## config.mk

```make
export PLATFORM = asap7
export DESIGN_NAME = ws2811_frame_ctrl
export DESIGN_NICKNAME = d
export VERILOG_FILES = /design/src/rtl/ws2811_frame_ctrl.sv
export SDC_FILE = /design/constraint.sdc
export NUM_CORES = 1
export LEC_CHECK = 0
export ABC_CLOCK_PERIOD_IN_PS = 245
export BUFFER_PORTS_ARGS = -buffer_cell BUFx2_ASAP7_75t_R
export CORE_ASPECT_RATIO = 1.1
export CORE_MARGIN = 1.5
export CORE_UTILIZATION = 50
export CORNER = BC
export CTS_CLUSTER_DIAMETER = 40
export DETAILED_ROUTE_END_ITERATION = 7
export PLACE_DENSITY = 0.73
export SLEW_MARGIN = 20
export SYNTH_ARGS = -nofsm -noshare
export SYNTH_HDL_FRONTEND = slang
export SYNTH_SLANG_ARGS = --single-unit
```

## constraint.sdc

```tcl
# times in ps, capacitances in fF
create_clock -name i_clkin -period 245 [get_ports i_clkin]
set_clock_uncertainty 15 [all_clocks]
set_input_delay 49 -clock i_clkin [delete_from_list [all_inputs] [get_ports i_clkin]]
set_output_delay 49 -clock i_clkin [all_outputs]
set_load 10 [all_outputs]
```

## src/rtl/ws2811_frame_ctrl.sv

```systemverilog
// ws2811_frame_ctrl: walks the pixel RAM once per START and serialises each
// 24-bit {G,R,B} word MSB-first as WS2811 pulse-width bits, then holds the
// line low for the latch gap and pulses DONE.
module ws2811_frame_ctrl #(
  parameter int unsigned NUM_LEDS = 64,
  parameter int unsigned ADDR_W   = 8,
  parameter int unsigned T_BIT    = 30,
  parameter int unsigned T0H      = 6,
  parameter int unsigned T1H      = 14,
  parameter int unsigned T_LATCH  = 600
) (
  input  logic              i_clkin,
  input  logic              i_reset,
  input  logic              i_start,
  output logic              o_busy,
  output logic              o_done,
  output logic              o_re,
  output logic [ADDR_W-1:0] o_raddr,
  input  logic [23:0]       i_rdata,
  output logic              o_dout
);

  localparam int unsigned CNT_W = $clog2(T_BIT);
  localparam int unsigned LAT_W = $clog2(T_LATCH + 1);
  localparam int unsigned BIT_W = 5;

  localparam logic [CNT_W-1:0]  CNT_LAST = CNT_W'(T_BIT - 1);
  localparam logic [CNT_W-1:0]  HI_ZERO  = CNT_W'(T0H);
  localparam logic [CNT_W-1:0]  HI_ONE   = CNT_W'(T1H);
  localparam logic [LAT_W-1:0]  LAT_LAST = LAT_W'(T_LATCH - 1);
  localparam logic [ADDR_W-1:0] PIX_LAST = ADDR_W'(NUM_LEDS - 1);
  localparam logic [BIT_W-1:0]  BIT_MSB  = BIT_W'(23);

  typedef enum logic [2:0] {
    S_IDLE  = 3'd0,
    S_FETCH = 3'd1,
    S_LOAD  = 3'd2,
    S_SEND  = 3'd3,
    S_LATCH = 3'd4
  } state_t;

  state_t             r_state, w_state_n;
  logic [CNT_W-1:0]   r_cnt, w_cnt_n;
  logic [LAT_W-1:0]   r_lcnt, w_lcnt_n;
  logic [ADDR_W-1:0]  r_pix, w_pix_n;
  logic [BIT_W-1:0]   r_bit, w_bit_n;
  logic [23:0]        r_shreg, w_shreg_n;
  logic [23:0]        r_buf, w_buf_n;
  logic               r_pend, w_pend_n;
  logic               r_busy, w_busy_n;
  logic               r_done, w_done_n;
  logic               r_dout, w_dout_n;
  logic               w_prefetch;

  // Next pixel is requested at the very start of the current pixel's first bit
  assign w_prefetch = (r_state == S_SEND) && (r_bit == BIT_MSB) &&
                      (r_cnt == '0) && (r_pix != PIX_LAST);

  // RAM port decoded from registered state only
  assign o_re    = (r_state == S_FETCH) || w_prefetch;
  assign o_raddr = w_prefetch ? (r_pix + ADDR_W'(1)) : '0;

  assign o_busy = r_busy;
  assign o_done = r_done;
  assign o_dout = r_dout;

  // State register
  always_ff @(posedge i_clkin or posedge i_reset) begin
    if (i_reset) r_state <= S_IDLE;
    else         r_state <= w_state_n;
  end

  // Next-state and next-value decode; DOUT is computed one cycle ahead so the
  // registered pin lines up with the period counter
  always_comb begin
    w_state_n = r_state;
    w_cnt_n   = r_cnt;
    w_lcnt_n  = r_lcnt;
    w_pix_n   = r_pix;
    w_bit_n   = r_bit;
    w_shreg_n = r_shreg;
    w_buf_n   = r_pend ? i_rdata : r_buf;
    w_pend_n  = w_prefetch;
    w_busy_n  = r_busy;
    w_done_n  = 1'b0;
    w_dout_n  = 1'b0;

    case (r_state)
      S_IDLE: begin
        if (i_start) begin
          w_state_n = S_FETCH;
          w_busy_n  = 1'b1;
          w_pix_n   = '0;
        end
      end
      S_FETCH: begin
        w_state_n = S_LOAD;
      end
      S_LOAD: begin
        w_shreg_n = i_rdata;
        w_bit_n   = BIT_MSB;
        w_cnt_n   = '0;
        w_state_n = S_SEND;
      end
      S_SEND: begin
        if (r_cnt == CNT_LAST) begin
          w_cnt_n = '0;
          if (r_bit == '0) begin
            if (r_pix == PIX_LAST) begin
              w_state_n = S_LATCH;
              w_lcnt_n  = '0;
            end else begin
              w_shreg_n = r_buf;
              w_pix_n   = r_pix + ADDR_W'(1);
              w_bit_n   = BIT_MSB;
            end
          end else begin
            w_shreg_n = {r_shreg[22:0], 1'b0};
            w_bit_n   = r_bit - BIT_W'(1);
          end
        end else begin
          w_cnt_n = r_cnt + CNT_W'(1);
        end
      end
      S_LATCH: begin
        if (r_lcnt == LAT_LAST) begin
          w_state_n = S_IDLE;
          w_done_n  = 1'b1;
          w_busy_n  = 1'b0;
        end else begin
          w_lcnt_n = r_lcnt + LAT_W'(1);
        end
      end
      default: begin
        w_state_n = S_IDLE;
        w_busy_n  = 1'b0;
      end
    endcase

    if (w_state_n == S_SEND)
      w_dout_n = (w_cnt_n < (w_shreg_n[23] ? HI_ONE : HI_ZERO));
  end

  // Datapath and output registers
  always_ff @(posedge i_clkin or posedge i_reset) begin
    if (i_reset) begin
      r_cnt   <= '0;
      r_lcnt  <= '0;
      r_pix   <= '0;
      r_bit   <= '0;
      r_shreg <= '0;
      r_buf   <= '0;
      r_pend  <= 1'b0;
      r_busy  <= 1'b0;
      r_done  <= 1'b0;
      r_dout  <= 1'b0;
    end else begin
      r_cnt   <= w_cnt_n;
      r_lcnt  <= w_lcnt_n;
      r_pix   <= w_pix_n;
      r_bit   <= w_bit_n;
      r_shreg <= w_shreg_n;
      r_buf   <= w_buf_n;
      r_pend  <= w_pend_n;
      r_busy  <= w_busy_n;
      r_done  <= w_done_n;
      r_dout  <= w_dout_n;
    end
  end

endmodule
```

## Word level (Yosys, flattened, before mapping)

Cells that the tools add are included.

| word-level totals | value |
|---|---|
| flip-flop bits (word level) | 83 |
| latch bits | 0 |
| bits in writable memories | 0 |
| memory bits (read-only) | 0 |
| input port bits | 27 |
| output and inout port bits | 12 |
| logic and storage cells | 85 |
| memories kept | 0 |

| operators by class | value |
|---|---|
| $add $sub $neg | 4 |
| multiply operators | 0 |
| divide/modulo/power cells | 0 |
| magnitude comparators | 1 |
| eq/ne operators | 18 |
| shift operators | 0 |
| multiplexer cells | 34 |
| bitwise gates (word level) | 1 |
| reductions and logical operators | 15 |

Operator list:

| operator | count |
|---|---|
| 2-to-1 mux 24 bit | 3 |
| case mux 24 bit (2 select lines) | 1 |
| 2-to-1 mux 10 bit | 4 |
| 2-to-1 mux 8 bit | 5 |
| 2-to-1 mux 5 bit | 4 |
| case mux 10 bit (2 select lines) | 1 |
| case mux 5 bit (2 select lines) | 2 |
| case mux 8 bit (2 select lines) | 1 |
| 2-to-1 mux 3 bit | 5 |
| case mux 3 bit (5 select lines) | 1 |
| adder 10 x 1 -> 10 bit (second input constant) | 1 |
| == test 10 bit (second input constant) | 1 |
| == test 5 bit (second input constant) | 2 |
| zero test 5 bit | 2 |
| AND reduction 5 bit | 2 |
| == test 3 x 2 -> 1 bit (second input constant) | 3 |
| adder 8 x 1 -> 8 bit (second input constant) | 1 |
| == test 8 x 6 -> 1 bit (second input constant) | 1 |
| != test 2 bit (second input constant) | 4 |
| != test 8 x 6 -> 1 bit (second input constant) | 1 |
| != test 2 x 1 -> 1 bit (second input constant) | 3 |
| AND reduction 3 bit | 2 |
| nonzero test 2 bit | 3 |
| adder 5 x 1 -> 5 bit (second input constant) | 1 |
| other kinds (13) | 19 |

## Logic depth before layout (Yosys ltp)

Gate-level depths: netlist (run 1).

| logic depth | value |
|---|---|
| depth after elaboration | 8 |
| mapped depth | 9 |
| mapped depth without buffers | 6 |

## Worst setup path before layout (run 1)

OpenSTA, ideal clock, no wires.

| timing | value |
|---|---|
| path type | flip-flop to output port |
| from | register r_pix[1] |
| to | output o_re |
| arrival time | 209.1 ps |
| required time | 181.0 ps |
| setup slack | -28.1 ps |
| cell stages (with the launch flop) | 8 |
| path buffers | 3 |
| cells stage by stage | DFFASRHQNx1 > BUFx6f > OR5x1 > BUFx6f > OR3x2 > AND4x2 > BUFx2 > AO21x1 |

| on the way | value |
|---|---|
| word-level cells in the longest chain between the ends | 3 |

RTL lines:

| item | RTL line | RTL |
|---|---|---|
| start, declared | 45 | `logic [ADDR_W-1:0] r_pix, w_pix_n;` |
| start signal, assigned | 160 | `r_pix <= w_pix_n;` |
| != test 8 x 6 -> 1 bit | 57 | `(r_cnt == '0) && (r_pix != PIX_LAST);` |
| logical AND 1 bit | 57 |  |
| net w_pend_n | 49 | `logic r_pend, w_pend_n;` |
| logical OR 1 bit | 60 | `assign o_re = (r_state == S_FETCH) \|\| w_prefetch;` |
| end, declared | 17 | `output logic o_re,` |

The timed path passes the listed nets, and every way through them passes these cells.

## Final worst setup path (run 1)

| timing | value |
|---|---|
| from | register r_pix[3] |
| to | output o_raddr[7] |

| on the way | value |
|---|---|
| word-level cells in the longest chain between the ends | 3 |
| elaborated cells between the ends (all ways) | 4 |
| those cells by class | 1 x add/sub; 1 x eq/ne; 1 x mux; 1 x reduce/logical |

RTL lines:

| item | RTL line | RTL |
|---|---|---|
| parallel branches: the longest is 2 deep, another holds adder 8 x 1 -> 8 bit | n/a |  |
| 2-to-1 mux 8 bit * | 61 | `assign o_raddr = w_prefetch ? (r_pix + ADDR_W'(1)) : '0;` |
| end, declared | 18 | `output logic [ADDR_W-1:0] o_raddr,` |

Mark *: on every way between the ends.

==> impl_metrics.toml, run 1 <==
[drt]
firstDrtPassIters = 4
route.detailed.drc = 0
m2_length_um = 459
drt-initial-drc-count = 166
wl_m4_um = 106
vias_per_cell = 6.626
routedWlPerCell_um = 1.749
drtAntennaViolNets = 0
wl_m3_um = 648
vias = 4731
drt-total-wl_um = 1249

[worst_setup_path]
critPathRequiredTime_ps = 181
critPathKind = "reg -> out"
arrival_ps = 230
cp-start-kind = "flip-flop"
endpoint_kind = "output pin"
cp_max_fo = 5

[cells_and_area]
syn_to_final_growth_pct = 28.26
diodes = 0
instances_no_fill = 714
final_util_pct = 66.11
nets = 650
drive_gt1_share_pct = 43.31
layout_common_cells = "DFFASRHQNx1 (83), TIEHIx1 (83), NAND2x1 (57)"
final_area_um2 = 83.31

[global_routing]
grt.overflow.total = 0
track_usage_pct = 7.388
grt_start_max_net_pins = 36
grt_pass1_wl_um = 2070
grt_pass1_vias = 4426

[timing]
setup_viol = 46
period_minus_slack_ps = 293.7
rsz0062_at_grt = "yes"
setup_slack_ps = -48.67
hold_viol_final = 0
hold_ws_ps = 9.941
fin_crit_sh_pct = 119.9
tightest_slew_ps = 93.16
max_freq_ghz = 3.405
setup_tns_ps = -1195
slew-limit-headroom_pct = 70.89
slew_violations = 0

[logic_synthesis]
ys_seq_elements = 83
synthDistinctLibCells = 40
netlist_area_um2 = 64.95
yosysWarnings = 1
avgSynthCellArea_um2 = 0.1511
synthCells = 430
ys_seq_area_share_pct = 48.44
postSynth.asyncResetShare_pct = 100.0
dominantRegCellSynth = "DFFASRHQNx1"

[clock_network]
cts_root_buf = "BUFx4"
h-tree-depth = 3
cts.sink_count = 83
clkSlewWorstSetupHoldPaths_ps = 20
clk_latency_ps = 48
cts_buffers = 9
cts_max_path_buffers = 2
cts_tree = "done"

[status]
status = "complete, but fails checks"
violations = "setup timing"

[die]
die_h_um = 14.95
core-area_um2 = 126.0
die_w_um = 13.87
initial_utilization_pct = 51.54
rows = 43
io_pins = 39
dieArea_um2 = 207.4

[power_and_ir_drop]
power.leakage_nw = 48.00
total_power_mw = 1.877
ir_drop_v = 0.01406
powerDensity_nw_per_um2 = 22530

[place]
placed_cells = 659
dp_hpwl_um = 873.6
place_area_um2 = 76.72
port-buffer-count = 38
post-place-ws_ps = -16.15
gp_congestion = 0.5417

[run]
max-cap-violations = 0

[min_path]
holdCritPathClass = "in -> async"
## repair_timing
item                                   4_1_cts  5_1_grt
hold buffers                                25        0
gates resized for setup                     38       10
pin swaps                                    5       26
cloned                                       3        1
endpoints found under the hold margin       37        0
setup endpoints to repair                   36       43
setup buffers                                6        4
## synth_stat cells (2+ instances only)
cell / number / area (um2)
AND2x2: 15 / 1.312
AND3x1: 13 / 1.137
AND4x1: 3 / 0.3062
AND5x1: 4 / 0.4666
AO21x1: 19 / 1.662
AO221x1: 3 / 0.4374
AO221x2: 20 / 3.208
AO22x1: 3 / 0.3937
AO32x1: 2 / 0.2333
BUFx2: 17 / 1.239
BUFx3: 3 / 0.2624
BUFx6f: 6 / 0.8748
DFFASRHQNx1: 83 / 31.46
INVx1: 50 / 2.187
NAND2x1: 58 / 5.074
NAND3x1: 2 / 0.3208
NOR2x1: 14 / 1.225
OA211x2: 27 / 3.149
OA21x2: 34 / 3.470
OAI21x1: 9 / 1.050
OR2x2: 4 / 0.3499
OR3x1: 9 / 0.7873
OR4x1: 6 / 0.6124
OR4x2: 2 / 0.2333
OR5x1: 2 / 0.2333
XNOR2x2: 5 / 0.8019
XOR2x2: 4 / 0.6415
## flip-flops by register name, summed over array words and instances, names as in the netlist
name / count
r_buf: 24
o_done: 1
r_lcnt: 10
r_bit: 5
r_shreg: 24
r_pix: 8
r_cnt: 5
r_pend: 1
o_dout: 1
r_state: 3
o_busy: 1
## power breakdown
| part | switching (mW) | internal, mW |
|---|---|---|
| sequential | 0.116 | 0.724 |
| combinational | 0.332 | 0.382 |
| clock | 0.191 | 0.132 |
## critical path, stage by stage, from the launching register on
cell and delay [ps]:
DFFASRHQNx1 44, OR5x1 44, OR3x4 38, XOR2x2 25, AND2x4 15, BUFx12f 14
## cell type report
class                      instances  area (um2)
timing repair buffer             126       12.22
clock buffer                      10       1.152
clock inverter                     6      0.5395
sequential                        83       31.46
fill                             631       42.70
tie                               83       3.630
multi-input combinational        270       29.60
inverter                          50       2.202
tap                               86       2.508
## layer usage
layer / share of wire, % / track usage [%] / up-vias
M7: 0 / 0 / -
M6: 0 / 0 / 0
M5: 2.6 / 2.343 / 0
M4: 8.5 / 1.658 / 33
M3: 52 / 15.44 / 242
M2: 37 / 16.56 / 2654
M1: - / - / 1802
## final timing paths
check / startpoint / endpoint / slack, ps / depth (start not counted)
max: r_pix[3] / o_raddr[7] / -49 / 5
min: i_reset / r_buf[13] / 10 / 3
max reg2reg: r_pix[3] / r_lcnt[9] / -29 / 8
min reg2reg: o_busy / o_busy / 26 / 1
max in group asynchronous: i_reset / r_cnt[4] / 137 / 4
min in group i_clkin: i_rdata[7] / r_buf[7] / 10 / 3
## cell families after synthesis
kind of cell               synth area share, %
DFF                                      48.44
adders and majority gates               0.2020
other                                  0.06734
AOI/OAI and AO/OA                        22.33
buffers and inverters                    7.385
xor gates and xnor gates                 2.222
and+or+nand+nor                          19.35
Power figures use the tool's default switching activity.
==> inputs of run 2 (changes only) <==
PLACE_DENSITY = unset   (was 0.73)
PLACE_DENSITY_LB_ADDON = 0.08   (was unset)
==> run 2 against run 1 <==
Power up 1.3%. Count of clock-buffer cells in the layout grew 4. Sequential cell count is the same. Design area unchanged. Sequential share of layout area did not move. Worst hold slack better by 0.76 ps. Core utilization unchanged. Clock power grew 10%. Die area stayed put. The flow still finishes with violations (setup timing). Setup slack lost 2.9 ps. Global-route usage grew 0.17 points. Final cell count shrank 0.28%.
==> impl_metrics.toml, run 2 (synthesis gave the netlist of run 1 again) <==
[drt]
drt-initial-drc-count = 160
drtAntennaViolNets = 0
routedWlPerCell_um = 1.806
vias = 4759
drt-total-wl_um = 1286
route.detailed.drc = 0
vias_per_cell = 6.684
firstDrtPassIters = 4

[timing]
tightest_slew_ps = 92.22
slew-limit-headroom_pct = 71.18
setup_viol = 44
max_freq_ghz = 3.372
hold_viol_final = 0
setup_slack_ps = -51.60
period_minus_slack_ps = 296.6
setup_tns_ps = -1386
rsz0062_at_grt = "yes"
slew_violations = 0
fin_crit_sh_pct = 121.1
hold_ws_ps = 10.70

[cells_and_area]
nets = 648
final_util_pct = 66.11
syn_to_final_growth_pct = 28.26
diodes = 0
final-seq-area_um2 = 31.46
layout_common_cells = "DFFASRHQNx1 (83), TIEHIx1 (83), NAND2x1 (57)"
top_regs = "r_buf x24, r_shreg x24, r_lcnt x10"
drive_gt1_share_pct = 43.13
multi_input_area_um2 = 29.48
n_fill_cell = 701

[min_path]
holdCritPathClass = "in -> async"

[clock_network]
cts_root_buf = "BUFx4"
cts_max_path_buffers = 2
clk_latency_ps = 48
h-tree-depth = 3
cts_buffers = 9
clkSlewWorstSetupHoldPaths_ps = 19
cts_tree = "done"
cts.sink_count = 83

[worst_setup_path]
critPathRequiredTime_ps = 181
arrival_ps = 233
cp_max_fo = 2
rrSetupSlack_ps = -34
critPathKind = "reg -> out"
cp-start-kind = "flip-flop"
endpoint_kind = "output pin"

[die]
initial_utilization_pct = 51.54
die_h_um = 14.95
core-area_um2 = 126.0
rows = 43
dieArea_um2 = 207.4
die_w_um = 13.87
io_pins = 39

[status]
violations = "setup timing"
status = "complete, but fails checks"

[global_routing]
grt.overflow.total = 0
grt_start_max_net_pins = 45
track_usage_pct = 7.556
grt_pass1_wl_um = 2093
grt_pass1_vias = 4310

[power_and_ir_drop]
powerDensity_nw_per_um2 = 22820
power.leakage_nw = 48.19
total_power_mw = 1.901
ir_drop_v = 0.01278

[run]
max-cap-violations = 0

[place]
dp_hpwl_um = 847.1
gp_congestion = 0.5470
port-buffer-count = 38
run 2: layout make-up:
| cell class | instances | share of cell area [%] |
|---|---|---|
| well taps | 86 | 3.010 |
| clock inverters | 2 | 0.2275 |
| tie cells | 83 | 4.358 |
| clock buffers | 14 | 2.048 |
| repair buffers | 125 | 14.56 |
| flip-flops and latches | 83 | 37.77 |
| multi-input cells | 269 | 35.39 |
| inverters | 50 | 2.643 |
run 2: metal layers:
| layer | up-vias | GRT usage [%] | wire (um) |
|---|---|---|---|
| M7 | - | 0 | 0 |
| M4 | 36 | 1.545 | 97 |
| M6 | 0 | 0 | 0 |
| M3 | 268 | 15.28 | 655 |
| M2 | 2660 | 17.42 | 492 |
| M1 | 1795 | - | - |
| M5 | 0 | 2.708 | 41 |
run 2: final timing paths:
check / start / to / cells past startpoint
max: r_pix[4] / o_raddr[7] / 6
min: i_reset / r_shreg[13] / 3
max reg2reg: r_pix[4] / r_bit[2] / 10
min reg2reg: o_busy / o_busy / 1
max in group asynchronous: i_reset / r_buf[23] / 4
min in group i_clkin: i_start / r_state[0] / 3
run 2: what timing repair did:
action	CTS	global route
setup endpoints to repair	24	44
setup buffers	8	3
resized for setup	40	9
pin swaps	4	24
hold buffers	21	4
hold endpoints to repair	25	4
gates cloned	3	1
run 2: report_power, final:
group / total [mW] / leakage [nW] / switching, mW / internal, mW
clock network: 0.356 / 1.53 / 0.179 / 0.177
registers: 0.837 / 9.41 / 0.113 / 0.724
logic: 0.707 / 37.3 / 0.333 / 0.375
run 2: worst max-delay path, cell delays in order, from the launching register on:
cell	delay (ps)
DFFASRHQNx1	44
OR5x1	37
BUFx3	16
OR3x4	33
XOR2x2	25
AND2x4	15
BUFx12f	14
run 2: through the flow:
step           instances  worst slack (ps)  area (um2)
2_1_floorplan        512            -14.91       69.24
3_3_place_gp         656            -12.28       76.46
3_5_place_dp         656            -13.65       76.46
4_1_cts              704            -51.49       82.29
5_1_grt              712            -59.84       83.31
6_report             712            -51.60       83.31
==> inputs of run 3 (changes only) <==
SETUP_SLACK_MARGIN = 30.0   (was unset)
==> run 3 against run 2 <==
The flow still finishes with violations (setup timing). Register-to-register slack gained 7 ps. Die area unchanged. Non-clock buffer count rose by 6. Core utilization rose by 0.71 points. Final cell count is 0.84% higher. Critical endpoint is now o_raddr[5]. Largest cell class unchanged.
==> impl_metrics.toml, run 3 (synthesis gave the netlist of run 1 again) <==
[cells_and_area]
instances_no_fill = 718
layout_common_cells = "DFFASRHQNx1 (83), TIEHIx1 (83), NAND2x1 (57)"
drive_gt1_share_pct = 44.15
nets = 654
syn_to_final_growth_pct = 29.63
diodes = 0
top_regs = "r_buf x24, r_shreg x24, r_lcnt x10"

[worst_setup_path]
endpoint_kind = "output pin"
cp_max_fo = 5
slowest_delay_ps = 44
critPathRequiredTime_ps = 181
critPathKind = "reg -> out"
cp-start-kind = "flip-flop"
crit_chain = "OR5x1 > OR3x2 > AND4x2 > AND3x4 > BUFx6f"
critPathTopFamily = "simple AND/OR/NAND/NOR gates"
arrival_ps = 229
worstPathBufferInverterCount = 1
cp_slowest_cell = "DFFASRHQNx1"

[global_routing]
track_usage_pct = 7.677
grt_pass1_wl_um = 2135
grt_start_max_net_pins = 33
grt.overflow.total = 0
grt_pass1_vias = 4442

[power_and_ir_drop]
powerDensity_nw_per_um2 = 22740
total_power_mw = 1.915
ir_drop_v = 0.01137
power.leakage_nw = 49.17

[clock_network]
h-tree-depth = 3
cts.sink_count = 83
cts_tree = "done"
clk_latency_ps = 48
clkSlewWorstSetupHoldPaths_ps = 19
cts_root_buf = "BUFx4"
cts_buffers = 9
cts_max_path_buffers = 2

[die]
initial_utilization_pct = 51.54
rows = 43
die_h_um = 14.95
io_pins = 39
dieArea_um2 = 207.4
die_w_um = 13.87
core-area_um2 = 126.0

[timing]
fin_crit_sh_pct = 119.4
setup_tns_ps = -499.7
setup_slack_ps = -47.54
period_minus_slack_ps = 292.5
hold_viol_final = 0
slew_violations = 0
rsz0062_at_grt = "yes"
tightest_slew_ps = 111.6
max_freq_ghz = 3.418
setup_viol = 35
slew-limit-headroom_pct = 65.11

[place]
dp_hpwl_um = 884
post-place-ws_ps = -21.09
placed_cells = 659
port-buffer-count = 38
gp_congestion = 0.5242

[drt]
wl_m3_um = 661
drt-initial-drc-count = 136
routedWlPerCell_um = 1.805
highest_layer = "M5"
vias_per_cell = 6.638
wl_m4_um = 103
firstDrtPassIters = 4
m2_length_um = 497
vias = 4766
drt-total-wl_um = 1296
route.detailed.drc = 0
drtAntennaViolNets = 0

[status]
status = "complete, but fails checks"
violations = "setup timing"

[min_path]
holdCritPathClass = "in -> reg"

[run]
max-cap-violations = 0
-- run 3: cell types whose count changed in the layout (fill, tap and decap cells not counted), sizes merged --
cell and change:
BUF +5, INV +1
-- run 3: stage by stage --
stage	util, %	hold slack [ps]	instance area (um2)
6_report	66.82	1.691	84.20
5_1_grt	66.82	0.1236	84.20
3_5_place_dp	60.84	25.81	76.66
3_3_place_gp	60.84	25.70	76.66
4_1_cts	66.34	0.1838	83.60
2_1_floorplan	-	24.25	69.40
-- run 3: final timing paths --
kind | startpoint | end | slack [ps] | cells after the start
worst max-delay path | r_pix[0] | o_raddr[5] | -48 | 5
worst min register to register | o_busy | o_busy | 26 | 1
max in group asynchronous | i_reset | r_pix[5] | 140 | 3
min in group asynchronous | i_reset | r_shreg[3] | 8 | 2
worst max register to register | r_pix[0] | r_lcnt[9] | -27 | 8
worst min-delay path | i_rdata[20] | r_buf[20] | 2 | 2
-- run 3: routing by layer --
layer / track usage (%) / up-vias
M1: - / 1807
M2: 17.88 / 2681
M3: 15.73 / 244
M4: 1.564 / 34
M5: 2.266 / 0
M6: 0 / 0
M7: 0 / -
-- run 3: worst register-to-register path, stage by stage (launching register included) --
cell and delay [ps]:
DFFASRHQNx1 44, OR5x1 43, OR3x2 32, BUFx3 16, BUFx6f 12, OR4x2 37
AO21x1 23, XOR2x2 24, AND2x2 14
-- run 3: area by class of cell --
type | instances | area (um2)
tie cells | 83 | 3.630
repair buffers | 131 | 12.68
fillers | 645 | 41.82
inverters | 50 | 2.202
well taps | 86 | 2.508
multi-input cells | 269 | 29.90
clock inverters | 3 | 0.2333
clock buffers | 13 | 1.575
flip-flops and latches | 83 | 31.46
-- run 3: repair_timing --
action | CTS | global route
gates cloned | 4 | 0
setup buffers | 14 | 2
pin swaps | 41 | 9
hold buffers | 19 | 4
resized for setup | 59 | 3
endpoints found under the hold margin | 19 | 4
setup endpoints to repair | 56 | 59
-- run 3: power breakdown --
group,internal (mW),switching [mW]
clock,0.164,0.175
combinational,0.396,0.345
sequential,0.725,0.111
